`config.mk`:
```
export PLATFORM = ihp-sg13g2
export DESIGN_NAME = opt_serial_rx
export DESIGN_NICKNAME = d
export VERILOG_FILES = /design/src/rtl/opt_serial_rx.sv
export SDC_FILE = /design/constraint.sdc
export NUM_CORES = 1
export LEC_CHECK = 0
export BUFFER_PORTS_ARGS = -buffer_cell sg13g2_buf_2
export CAP_MARGIN = 20
export CELL_PAD_IN_SITES_DETAIL_PLACEMENT = 2
export CELL_PAD_IN_SITES_GLOBAL_PLACEMENT = 2
export CORE_MARGIN = 20
export CORE_UTILIZATION = 44
export CTS_BUF_LIST = sg13g2_buf_8 sg13g2_buf_16
export DETAILED_ROUTE_END_ITERATION = 8
export PLACE_DENSITY_LB_ADDON = 0.1
export SYNTH_ARGS = -nofsm -noshare
export SYNTH_HDL_FRONTEND = slang
export SYNTH_SLANG_ARGS = --single-unit
```
`constraint.sdc`:
```
create_clock -name clk -period 2.1 [get_ports clk]
set_input_delay 0 -clock clk [delete_from_list [all_inputs] [get_ports clk]]
set_output_delay 0 -clock clk [all_outputs]
set_load 0.05 [all_outputs]
```
`src/rtl/opt_serial_rx.sv`:
```
// opt_serial_rx: asynchronous serial frame receiver (start, DATA_W data bits LSB first,
// optional even parity, one stop bit). Line polarity is selected by OPT at elaboration.
// Optional feature macro: OPT_SERIAL_RX_PARITY_EN adds an even-parity bit after the data
// bits and makes parity_err live; without it parity_err is tied low.
module opt_serial_rx #(
    parameter int unsigned OPT          = 1,
    parameter int unsigned DATA_W       = 8,
    parameter int unsigned CLKS_PER_BIT = 16
) (
    input  logic              clk,
    input  logic              rst,
    input  logic              rx,
    output logic [DATA_W-1:0] data,
    output logic              valid,
    output logic              frame_err,
    output logic              parity_err
);

    localparam int unsigned CntW = $clog2(CLKS_PER_BIT);
    localparam int unsigned IdxW = $clog2(DATA_W);
    localparam logic [CntW-1:0] HalfLoad = CntW'(CLKS_PER_BIT / 2 - 1);
    localparam logic [CntW-1:0] FullLoad = CntW'(CLKS_PER_BIT - 1);
    localparam logic [IdxW-1:0] LastIdx  = IdxW'(DATA_W - 1);
    localparam logic [1:0]      SyncIdle = (OPT == 1) ? 2'b11 : 2'b00;

    if (CLKS_PER_BIT < 4) begin : gen_bad_cpb
        $error("opt_serial_rx: CLKS_PER_BIT must be at least 4");
    end
    if (DATA_W < 5 || DATA_W > 16) begin : gen_bad_width
        $error("opt_serial_rx: DATA_W must be in 5..16");
    end

    typedef enum logic [2:0] {
        StIdle,
        StStart,
        StData,
`ifdef OPT_SERIAL_RX_PARITY_EN
        StParity,
`endif
        StStop
    } state_e;

    logic [1:0]        rs;
    logic              b;
    state_e            state_q;
    logic [CntW-1:0]   cnt_q;
    logic [IdxW-1:0]   idx_q;
    logic [DATA_W-1:0] shreg_q;
    logic [DATA_W-1:0] data_q;
    logic              seen_idle_q;
    logic              valid_q;
    logic              frame_err_q;

    // Two-flop synchronizer on the raw line, reset to the idle level
    always_ff @(posedge clk or posedge rst) begin
        if (rst) begin
            rs <= SyncIdle;
        end else begin
            rs <= {rs[0], rx};
        end
    end

    // Normalise polarity so everything below sees idle = 1, start = 0
    if (OPT == 1) begin : gen_pol_true
        assign b = rs[1];
    end else begin : gen_pol_inv
        assign b = ~rs[1];
    end

`ifdef OPT_SERIAL_RX_PARITY_EN
    logic par_bad_q;
    logic parity_err_q;
`endif

    // Frame FSM with mid-bit sampling; all output pulses registered
    always_ff @(posedge clk or posedge rst) begin
        if (rst) begin
            state_q     <= StIdle;
            cnt_q       <= '0;
            idx_q       <= '0;
            shreg_q     <= '0;
            data_q      <= '0;
            seen_idle_q <= 1'b1;
            valid_q     <= 1'b0;
            frame_err_q <= 1'b0;
`ifdef OPT_SERIAL_RX_PARITY_EN
            par_bad_q    <= 1'b0;
            parity_err_q <= 1'b0;
`endif
        end else begin
            valid_q     <= 1'b0;
            frame_err_q <= 1'b0;
`ifdef OPT_SERIAL_RX_PARITY_EN
            parity_err_q <= 1'b0;
`endif
            case (state_q)
                StIdle: begin
                    // A start edge only counts after the line has been seen idle,
                    // so a held break reports a single frame error
                    if (b) begin
                        seen_idle_q <= 1'b1;
                    end else if (seen_idle_q) begin
                        cnt_q   <= HalfLoad;
                        state_q <= StStart;
                    end
                end
                StStart: begin
                    if (cnt_q != '0) begin
                        cnt_q <= cnt_q - 1'b1;
                    end else if (b) begin
                        state_q <= StIdle;
                    end else begin
                        cnt_q   <= FullLoad;
                        idx_q   <= '0;
                        state_q <= StData;
                    end
                end
                StData: begin
                    if (cnt_q != '0) begin
                        cnt_q <= cnt_q - 1'b1;
                    end else begin
                        shreg_q[idx_q] <= b;
                        cnt_q          <= FullLoad;
                        idx_q          <= idx_q + 1'b1;
                        if (idx_q == LastIdx) begin
`ifdef OPT_SERIAL_RX_PARITY_EN
                            state_q <= StParity;
`else
                            state_q <= StStop;
`endif
                        end
                    end
                end
`ifdef OPT_SERIAL_RX_PARITY_EN
                StParity: begin
                    if (cnt_q != '0) begin
                        cnt_q <= cnt_q - 1'b1;
                    end else begin
                        // Even parity: data ones plus parity bit must be even
                        par_bad_q <= b ^ (^shreg_q);
                        cnt_q     <= FullLoad;
                        state_q   <= StStop;
                    end
                end
`endif
                StStop: begin
                    if (cnt_q != '0) begin
                        cnt_q <= cnt_q - 1'b1;
                    end else begin
                        // Leave mid stop bit so a back-to-back start is not missed
                        data_q      <= shreg_q;
                        seen_idle_q <= b;
                        state_q     <= StIdle;
                        if (!b) begin
                            frame_err_q <= 1'b1;
`ifdef OPT_SERIAL_RX_PARITY_EN
                        end else if (par_bad_q) begin
                            parity_err_q <= 1'b1;
`endif
                        end else begin
                            valid_q <= 1'b1;
                        end
                    end
                end
                default: state_q <= StIdle;
            endcase
        end
    end

    assign data      = data_q;
    assign valid     = valid_q;
    assign frame_err = frame_err_q;
`ifdef OPT_SERIAL_RX_PARITY_EN
    assign parity_err = parity_err_q;
`else
    assign parity_err = 1'b0;
`endif

endmodule
```
**Word level (Yosys, flattened, before mapping)**

Cells that the tools add are included.

- Output and inout bits: 11
- Flip-flop bits (word level): 31

- Eq/ne operators: 14
- Multiplexer cells: 31
- Reductions and logical operators: 12
- Bitwise gates (word level): 1
- $add $sub $neg: 2
- $lt $le $gt $ge: 2

Operators with widths:

| kind | count |
|---|---|
| two-way mux 3 bit | 9 |
| two-way mux 4 bit | 6 |
| != test 2 bit (second input constant) | 9 |
| one-hot mux 4 bit (4 select lines) | 1 |
| one-hot mux 3 bit (4 select lines) | 1 |
| two-way mux 1 bit | 9 |
| bitwise mux 8 bit | 1 |
| nonzero test 4 bit | 2 |
| == test 3 x 2 -> 1 bit (second input constant) | 2 |
| one-hot mux 3 bit (2 select lines) | 1 |
| AND reduction 6 bit | 1 |
| AND reduction 5 bit | 1 |
| < comparator 3 x 4 -> 1 bit (second input constant) | 1 |
| AND reduction 2 bit | 2 |
| AND reduction 4 bit | 1 |
| nonzero test 2 bit | 2 |
| subtractor 4 x 1 -> 4 bit (second input constant) | 1 |
| adder 3 x 1 -> 3 bit (second input constant) | 1 |
| demux 1 bit (select 3 bit) | 1 |
| == test 3 x 1 -> 1 bit (second input constant) | 1 |
| == test 3 bit (second input constant) | 1 |
| greater-or-equal comparator 3 x 1 -> 1 bit (second input constant) | 1 |
| logical NOT 3 bit | 1 |
| != test 3 bit (second input constant) | 1 |
| other kinds (5) | 5 |

**Depth between registers and ports, before layout**

Gate-level depths: netlist (run 1).

- Depth in word-level cells: 5
- Gate-level depth with buffers: 5
- Mapped depth without buffers: 4

**Least setup slack after synthesis (run 1)**

OpenSTA, ideal clock, no wires.

- Path type: register -> register
- From: register cnt_q[0]
- To: register data_q[0] (netlist: data[0])
- Arrival: 996 ps
- Data required time: 1976 ps
- Library setup time: 124 ps
- Path slack: 980 ps
- Clock period less this slack: 1120 ps
- Buffers on the path: 1
- Cell stages (with the launch flop): 5
- Cells stage by stage: dfrbpq_1 > nor4_2 > and3_1 > buf_8 > mux2_2

- Longest elaborated chain between the ends: 3

RTL lines:

| item | RTL line | RTL |
|---|---|---|
| start, declared | 46 | `logic [CntW-1:0] cnt_q;` |
| start signal, assigned | 103 | `cnt_q <= HalfLoad;` |
| start signal, assigned | 109 | `cnt_q <= cnt_q - 1'b1;` |
| start signal, assigned | 113 | `cnt_q <= FullLoad;` |
| nonzero test 4 bit | 147 | `if (cnt_q != '0) begin` |
| NOT 1 bit (no source line) | -- |  |
| AND reduction 2 bit (no source line) | -- |  |
| end signal, assigned | 151 | `data_q <= shreg_q;` |
| end, declared | 49 | `logic [DATA_W-1:0] data_q;` |

Every way passes these cells.
A chain may end at the register's enable or synchronous reset.

**Worst setup path in the final report (run 1)**

- From: register cnt_q[0]
- To: register data_q[4] (netlist: data[4])

Same word-level chain as after synthesis.

==> results of run 1 <==
==> power by group through the flow <==
| stage | clock network [mW] | registers, mW | logic, mW |
|---|---|---|---|
| after floorplan | 0 | 0.928 | 0.222 |
| after global placement | 0 | 0.926 | 0.248 |
| after detailed placement | 0 | 0.932 | 0.261 |
| after CTS | 0.489 | 0.926 | 0.265 |
| after global routing | 0.512 | 0.932 | 0.291 |
| final | 0.478 | 0.925 | 0.261 |
==> cells in the final DEF (no fill, tap or decap), drive strengths merged <==
master        n
dfrbpq       30
nand2        10
mux2         14
or3           2
a21o          1
and3          1
nor2          7
or4           1
nand2b        2
nor3          7
buf          31
nand4         4
nor4          1
nor2b         5
o21ai        11
nand3b        2
nand3         2
dlygate4sd3   1
a221oi        1
a21oi         8
tielo         1
inv           7
or2           2
and2          3
==> flip-flops by register name, summed over array words and instances (netlist names) <==
register     flops
cnt_q            4
data             8
frame_err        1
idx_q            3
rs               2
seen_idle_q      1
shreg_q          8
state_q          2
valid            1
==> worst max-delay path, cell delays in order (launching register included) <==
cell	delay (ns)
dfrbpq_1	0.24
nor4_2	0.19
and3_1	0.22
buf_1	0.21
mux2_2	0.22
==> metal layers <==
metal / vias to the layer above / routed length (um)
Metal1: 517 / -
Metal2: 460 / 2440
Metal3: 11 / 1810
Metal4: 0 / 57
Metal5: - / 0
==> worst min path at each step <==
stage | to | cells after the start
2_1_floorplan | rs[0]$_DFF_PP1_ | 1
3_3_place_gp | rs[0]$_DFF_PP1_ | 2
3_5_place_dp | rs[0]$_DFF_PP1_ | 2
4_1_cts | rs[0]$_DFF_PP1_ | 2
5_1_grt | rs[0]$_DFF_PP1_ | 2
6_report | rs[0]$_DFF_PP1_ | 2
==> final cells by class <==
class / count / area [um^2] / share of cell area
clock buffer: 9 / 212 / 0.0740
sequential: 30 / 1470 / 0.512
tie: 1 / 7.26 / 0.00253
clock inverter: 2 / 10.9 / 0.00380
timing repair buffer: 23 / 198 / 0.0689
multi-input combinational: 84 / 943 / 0.329
inverter: 5 / 27.2 / 0.00949
==> stage by stage <==
step | total power [mW] | hold WS (ns) | cell area (um^2) | setup slack, ns | util
after global routing | 1.73 | 0.199 | 2870 | 0.824 | 0.530
after CTS | 1.68 | 0.181 | 2870 | 0.873 | 0.530
after global placement | 1.17 | 0.109 | 2630 | 0.919 | 0.486
after floorplan | 1.15 | 0.0508 | 2540 | 0.980 | -
after detailed placement | 1.19 | 0.115 | 2630 | 0.881 | 0.486
final | 1.66 | 0.173 | 2870 | 0.896 | 0.530
==> kinds of logic (layout without fill, tap and decap cells) <==
logic type	count (synthesis)	count (layout)	share of synthesized area
compound gates	21	21	0.0786
buf+inv	10	39	0.0471
flops	30	30	0.579
mux	14	14	0.106
other cells	1	1	0.00286
simple gates	49	49	0.186
==> flow_metrics.env, run 1 <==
export IMPL_cts_root_buf="buf_8"
export IMPL_yosysMostFrequentCell="dfrbpq_1"
export IMPL_via_count=988
export IMPL_synth_area_leaders="dfrbpq_1 (58%), mux2_2 (7.1%), o21ai_1 (3.9%)"
export IMPL_p_per_area_nw_per_um2=580
export IMPL_rr_startpoint="cnt_q[0]$_DFFE_PP0P_"
export IMPL_clock_sinks=30
export IMPL_grt_use_metal4=0.00140
export IMPL_crit_start="cnt_q[0]$_DFFE_PP0P_"
export IMPL_p_int_mw=1.30
export IMPL_drv_fanout=0
export IMPL_core_area_um2=5410
export IMPL_crit_type="reg -> reg"
export IMPL_syn_avg_cell_area_um2=20.3
export IMPL_fin_cells=154
export IMPL_max_clock_freq_mhz=831
export IMPL_outcome="finished, final reports clean"
export IMPL_skew_ns=0.00280
export IMPL_track_usage=0.0473
export IMPL_rsz0062_at_grt="no"
export IMPL_dieArea_um2=13500
export IMPL_fin_crit_ns=1.20
export IMPL_worst_slew_pin_transition_ns=0.220
export IMPL_cp_arrival_ns=1.25
export IMPL_routabilityCongestion=0.491
export IMPL_clockBufferDepth=2
export IMPL_finalHoldViolCount=0
export IMPL_syn_nets=128
export IMPL_fill_cells=335
export IMPL_seqPwrFrac=0.556
export IMPL_grt_start_max_net_pins=9
export IMPL_syn2layout_area_growth_pct=12.9
export IMPL_cts_tree="built"
export IMPL_end_kind="flip-flop"
export IMPL_cts_buffers=9
export IMPL_clk_pin_slew_ns=0.02
export IMPL_antenna_left=0
export IMPL_worstSetupEndpoint="data[4]$_DFFE_PP0P_"
export IMPL_ys_types=31
export IMPL_grt_pass1_wl_um=6990
export IMPL_cts_htree_levels=3
export IMPL_rrSetupSlack_ns=0.90
export IMPL_drive_gt1_frac=0.234
export IMPL_rows=19
export IMPL_final_nets=157
export IMPL_hp_class="in -> async"
export IMPL_finalSetupViolCount=0
export IMPL_switchingPower_mw=0.367
export IMPL_antenna_found_initial=0
export IMPL_synthCells=125
export IMPL_n_antenna_cell=0
export IMPL_clkPwrFrac=0.287
export IMPL_max_slew_margin=0.912
export IMPL_dp_hpwl_um=3280
export IMPL_synth_top_area_share=0.579
export IMPL_vdd_drop_max_mv=3.98
export IMPL_crit_fanout=7
export IMPL_cts_setup_buffers=0
export IMPL_synth_largest_area_cell="dfrbpq_1"
export IMPL_swShare=0.220
export IMPL_netlist_area_um2=2540
export IMPL_avgRoutedWirePerCell_um=28.0
export IMPL_use_metal3=0.0714
export IMPL_die_x_um=116
export IMPL_die_h_um=116
export IMPL_grtUsagemetal2=0.123
export IMPL_post_route_drc_count=0
export IMPL_crit_path_start_kind="flip-flop"
export IMPL_grt_pass1_vias=1089
export IMPL_dr_pass1_iters=4
export IMPL_pin_count=14
export IMPL_required_ns=2.14
export IMPL_hold_buffers=1
export IMPL_reg2reg_depth=4
export IMPL_port_buffers=12
export IMPL_drv_cap=0
export IMPL_start_util=0.469
export IMPL_fin_crit_sh=0.573
export IMPL_placed_cells=142
export IMPL_power_leakage_nw=171
export IMPL_synthTopCellsByCount="dfrbpq_1 (30), o21ai_1 (11), mux2_2 (9), nand2_1 (9), a21oi_1 (8)"
export IMPL_ys_ff_latch=30
export IMPL_cts_resized=0
export IMPL_tns_ns=0
export IMPL_ys_warn_count=1
export IMPL_wl_um=4310
export IMPL_finalMaxSlewViolations=0
export IMPL_synth_seq_area_share=0.579
export IMPL_worstSkewPairLatency_ns=0.16
export IMPL_ys_flop_type="dfrbpq_1"
export IMPL_p_comb_frac=0.157
export IMPL_grt_remaining_overflow=0
export IMPL_r2r_end="data[4]$_DFFE_PP0P_"
export IMPL_n_tap_cell=0
export IMPL_drt_iter0_drc=54
export IMPL_top_usage_layer="Metal2"
export IMPL_via_per_inst=6.42
Note: power is estimated with default switching activity, not from simulation.
==> run 2: changes to the inputs <==
--- a/config.mk
+++ b/config.mk
@@ -10,7 +10,7 @@
 export CELL_PAD_IN_SITES_DETAIL_PLACEMENT = 2
 export CELL_PAD_IN_SITES_GLOBAL_PLACEMENT = 2
 export CORE_MARGIN = 20
-export CORE_UTILIZATION = 44
+export CORE_UTILIZATION = 41
 export CTS_BUF_LIST = sg13g2_buf_8 sg13g2_buf_16
 export DETAILED_ROUTE_END_ITERATION = 8
 export PLACE_DENSITY_LB_ADDON = 0.1
==> constraint.sdc (replaced) <==
create_clock -name clk -period 1.2 [get_ports clk]
set_input_delay 0 -clock clk [delete_from_list [all_inputs] [get_ports clk]]
set_output_delay 0 -clock clk [all_outputs]
set_load 0.05 [all_outputs]
==> run 2 against run 1 <==
Net effect:
- clock power grew 74%
- register-to-register slack worse by 0.82 ns
- clock-buffer cell count unchanged
- fmax increased by 7.0%
- sequential share of layout area decreased by 0.95 points
- clock skew shrank 0.00080 ns
- wire length increased by 3.0%
- non-clock buffer count up 5
- die area up 4.8%
- first-iteration DRC count is 11% lower
- total power is 77% higher
==> flow_metrics.env, run 2 (synthesis gave the netlist of run 1 again) <==
export IMPL_outcome="finished, final reports clean"
export IMPL_cts_htree_levels=3
export IMPL_p_per_area_nw_per_um2=1010
export IMPL_max_slew_margin=0.906
export IMPL_power_mw=2.95
export IMPL_cp_arrival_ns=1.17
export IMPL_crit_path_start_kind="flip-flop"
export IMPL_crit_buf_inv=1
export IMPL_via_count=987
export IMPL_cpMaxStageDelayCell="nor4_2"
export IMPL_clockBufferDepth=2
export IMPL_grt_start_max_net_pins=9
export IMPL_worst_slew_pin_transition_ns=0.236
export IMPL_drv_cap=0
export IMPL_vdd_drop_max_mv=11.0
export IMPL_rows=20
export IMPL_multi_input_area_um2=943
export IMPL_seqCellArea_um2=1470
export IMPL_start_util=0.429
export IMPL_grt_pass1_wl_um=6950
export IMPL_fill_cells=372
export IMPL_dp_hpwl_um=3300
export IMPL_drt_iter0_drc=48
export IMPL_dpl_cell_area_um2=2670
export IMPL_antenna_left=0
export IMPL_n_tap_cell=0
export IMPL_routabilityCongestion=0.467
export IMPL_finalHoldViolCount=0
export IMPL_pin_count=14
export IMPL_cts_root_buf="buf_8"
export IMPL_track_usage=0.0469
export IMPL_die_x_um=119
export IMPL_via_per_inst=6.21
export IMPL_post_route_drc_count=0
export IMPL_crit_fanout=5
export IMPL_drive_gt1_frac=0.239
export IMPL_drv_fanout=0
export IMPL_final_nets=162
export IMPL_tns_ns=0
export IMPL_finalMaxSlewViolations=0
export IMPL_clk_pin_slew_ns=0.02
export IMPL_worstSkewPairLatency_ns=0.17
export IMPL_crit_family="simple AND/OR/NAND/NOR gates"
export IMPL_required_ns=1.25
export IMPL_timing_final_ws_setup_ns=0.0747
export IMPL_hp_class="in -> async"
export IMPL_port_buffers=12
export IMPL_pre_cts_ws_ns=0.0265
export IMPL_power_leakage_nw=199
export IMPL_end_kind="flip-flop"
export IMPL_cts_buffers=9
export IMPL_core_area_um2=5910
export IMPL_syn2layout_area_growth_pct=15.1
export IMPL_mostFrequentLayoutCell="dfrbpq_1"
export IMPL_mostFrequentLayoutCells="dfrbpq_1 (30), buf_2 (13), buf_1 (13), o21ai_1 (11), buf_8 (10)"
export IMPL_grt_pass1_vias=1090
export IMPL_crit_type="reg -> reg"
export IMPL_die_h_um=119
export IMPL_avgRoutedWirePerCell_um=27.9
export IMPL_worst_path_largest_cell_delay_ns=0.23
export IMPL_fin_crit_sh=0.938
export IMPL_final_cell_area_um2=2920
export IMPL_fin_crit_ns=1.13
export IMPL_clock_sinks=30
export IMPL_finalSetupViolCount=0
export IMPL_crit_chain="nor4_2 -> buf_1 -> nand2_2 -> nor3_1 -> mux2_1"
export IMPL_grt_remaining_overflow=0
export IMPL_dr_pass1_iters=4
export IMPL_cts_tree="built"
export IMPL_n_antenna_cell=0
export IMPL_skew_ns=0.00200
export IMPL_wl_um=4430
export IMPL_max_clock_freq_mhz=889
export IMPL_dieArea_um2=14100
export IMPL_antenna_found_initial=0
run 2: timing repair:
item | in CTS | in global routing
resized for setup | 0 | 1
hold endpoints to repair | 1 | 0
hold buffers | 1 | 0
setup endpoints to repair | 0 | 3
setup buffers | 0 | 2
run 2: per-layer routing:
metal,wire length [um],track usage
Metal5,0,0
Metal2,2610,0.127
Metal4,52,0
Metal3,1770,0.0686
run 2: layout make-up:
type                    count  share of cell area
repair buffers             28              0.0863
clock inverters             2             0.00372
flip-flops and latches     30               0.503
tie cells                   1             0.00248
clock buffers               9              0.0726
multi-input cells          84               0.323
inverters                   5             0.00931
run 2: path summary, 6_finish.rpt:
kind,start,to,slack (ns),depth (start not counted)
setup / recovery,cnt_q[3]$_DFFE_PP0P_,shreg_q[3]$_DFFE_PP0P_,0.07,5
hold / removal,rst,rs[0]$_DFF_PP1_,0.14,2
setup reg to reg,cnt_q[3]$_DFFE_PP0P_,shreg_q[3]$_DFFE_PP0P_,0.07,5
hold reg to reg,rs[0]$_DFF_PP1_,rs[1]$_DFF_PP1_,0.19,0
max in group asynchronous,rst,cnt_q[0]$_DFFE_PP0P_,0.76,3
min in group clk,rs[0]$_DFF_PP1_,rs[1]$_DFF_PP1_,0.19,0
run 2: metrics by stage:
stage | utilization | std cells | hold WS (ns)
3_3_place_gp | 0.451 | 145 | 0.109
4_1_cts | 0.491 | 157 | 0.140
6_report | 0.494 | 159 | 0.140
5_1_grt | 0.494 | 159 | 0.147
2_1_floorplan | - | 125 | 0.0508
3_5_place_dp | 0.451 | 145 | 0.114
run 2: power breakdown:
group	total, mW	internal [mW]	switching (mW)
clock	0.831	0.553	0.278
combinational	0.509	0.213	0.295
sequential	1.61	1.53	0.0802
total	2.95	2.29	0.653
==> run 3: changes to the inputs <==
--- a/config.mk
+++ b/config.mk
@@ -13,6 +13,7 @@
 export CORE_UTILIZATION = 41
 export CTS_BUF_LIST = sg13g2_buf_8 sg13g2_buf_16
 export DETAILED_ROUTE_END_ITERATION = 8
+export MAX_ROUTING_LAYER = Metal4
 export PLACE_DENSITY_LB_ADDON = 0.1
 export SYNTH_ARGS = -nofsm -noshare
 export SYNTH_HDL_FRONTEND = slang
==> run 3 against run 2 <==
Net effect:
- via count up 1.7%
- hold slack worse by 0.0057 ns
- critical path depth unchanged
- critical endpoint unchanged
==> flow_metrics.env, run 3 (synthesis gave the netlist of run 1 again) <==
export IMPL_cts_buffers=9
export IMPL_avgRoutedWirePerCell_um=27.9
export IMPL_core_area_um2=5910
export IMPL_fill_cells=372
export IMPL_crit_family="simple AND/OR/NAND/NOR gates"
export IMPL_pin_count=14
export IMPL_grt_start_max_net_pins=9
export IMPL_die_x_um=119
export IMPL_max_slew_margin=0.906
export IMPL_via_count=1004
export IMPL_mostFrequentLayoutCells="dfrbpq_1 (30), buf_2 (13), buf_1 (13), o21ai_1 (11), buf_8 (10)"
export IMPL_wl_um=4440
export IMPL_route_metal3_wl_um=1800
export IMPL_dp_hpwl_um=3300
export IMPL_routedLengthmetal2_um=2600
export IMPL_n_antenna_cell=0
export IMPL_finalHoldViolCount=0
export IMPL_drt_iter0_drc=52
export IMPL_r2r_end="shreg_q[3]$_DFFE_PP0P_"
export IMPL_fin_crit_sh=0.938
export IMPL_cts_tree="built"
export IMPL_worst_slew_pin_transition_ns=0.236
export IMPL_end_kind="flip-flop"
export IMPL_finalMaxSlewViolations=0
export IMPL_power_mw=2.95
export IMPL_required_ns=1.25
export IMPL_grt_pass1_vias=1092
export IMPL_clk_pin_slew_ns=0.02
export IMPL_drv_fanout=0
export IMPL_highest_layer="Metal4"
export IMPL_timing_final_ws_setup_ns=0.0743
export IMPL_outcome="finished, final reports clean"
export IMPL_antenna_found_initial=0
export IMPL_fin_cells=159
export IMPL_worstSkewPairLatency_ns=0.17
export IMPL_fin_crit_ns=1.13
export IMPL_rr_startpoint="cnt_q[3]$_DFFE_PP0P_"
export IMPL_n_tap_cell=0
export IMPL_crit_fanout=5
export IMPL_reg2reg_depth=5
export IMPL_routabilityCongestion=0.571
export IMPL_clockBufferDepth=2
export IMPL_worstSetupEndpoint="shreg_q[3]$_DFFE_PP0P_"
export IMPL_whs_ns=0.134
export IMPL_critical_path_cell_count=5
export IMPL_crit_type="reg -> reg"
export IMPL_worst_path_largest_cell_delay_ns=0.23
export IMPL_rrSetupSlack_ns=0.07
export IMPL_final_cell_area_um2=2920
export IMPL_vdd_drop_max_mv=11.1
export IMPL_dieArea_um2=14100
export IMPL_placed_cells=145
export IMPL_syn2layout_area_growth_pct=15.1
export IMPL_crit_path_start_kind="flip-flop"
export IMPL_final_nets=162
export IMPL_crit_buf_inv=1
export IMPL_pre_cts_ws_ns=0.0265
export IMPL_crit_chain="nor4_2 -> buf_1 -> nand2_2 -> nor3_1 -> mux2_1"
export IMPL_max_clock_freq_mhz=888
export IMPL_port_buffers=12
export IMPL_rows=20
export IMPL_track_usage=0.0655
export IMPL_cts_root_buf="buf_8"
export IMPL_p_per_area_nw_per_um2=1010
export IMPL_via_per_inst=6.31
export IMPL_cp_arrival_ns=1.17
export IMPL_clock_sinks=30
export IMPL_finalSetupViolCount=0
export IMPL_cts_htree_levels=3
export IMPL_skew_ns=0.00223
export IMPL_die_h_um=119
export IMPL_grt_pass1_wl_um=6960
export IMPL_power_leakage_nw=199
export IMPL_dpl_cell_area_um2=2670
export IMPL_crit_start="cnt_q[3]$_DFFE_PP0P_"
export IMPL_cpMaxStageDelayCell="nor4_2"
export IMPL_drive_gt1_frac=0.239
export IMPL_dr_pass1_iters=4
export IMPL_drv_cap=0
export IMPL_wl_metal4_um=41
export IMPL_start_util=0.429
export IMPL_hp_class="in -> async"
export IMPL_mostFrequentLayoutCell="dfrbpq_1"
export IMPL_post_route_drc_count=0
export IMPL_grt_remaining_overflow=0
export IMPL_antenna_left=0
==> run 3: timing repair <==
item / 4_1_cts / 5_1_grt
setup endpoints to repair: 0 / 3
endpoints found under the hold margin: 1 / 0
resized for setup: 0 / 1
setup buffers: 0 / 2
hold buffers: 1 / 0
==> run 3: stage by stage <==
step	utilization	setup TNS [ns]
finish	0.494	0
global route	0.494	-0.0218
CTS	0.491	0
detailed placement	0.451	0
global placement	0.451	0
floorplan	-	0
==> run 3: routing by layer <==
metal   global-route usage  up-vias
Metal2               0.127      466
Metal1                   -      528
Metal3              0.0686       10
Metal4                   0        0
Metal5                   -        -
==> run 3: layout make-up <==
type,count,area [um^2],share of cell area
Sequential cell,30,1470,0.503
Multi-Input combinational cell,84,943,0.323
Timing Repair Buffer,28,252,0.0863
Clock buffer,9,212,0.0726
Inverter,5,27.2,0.00931
Clock inverter,2,10.9,0.00372
Tie cell,1,7.26,0.00248
==> run 3: worst min-delay path by stage <==
stage / end / slack [ns]
3_5_place_dp: rs[0]$_DFF_PP1_ / 0.11
5_1_grt: rs[0]$_DFF_PP1_ / 0.15
3_3_place_gp: rs[0]$_DFF_PP1_ / 0.11
2_1_floorplan: rs[0]$_DFF_PP1_ / 0.05
6_report: rs[0]$_DFF_PP1_ / 0.13
4_1_cts: rs[0]$_DFF_PP1_ / 0.14
==> run 3: where the power goes <==
group,switching (mW),internal [mW],total [mW]
clock network,0.279,0.553,0.832
registers,0.0803,1.53,1.61
logic,0.296,0.213,0.510
total,0.655,2.29,2.95
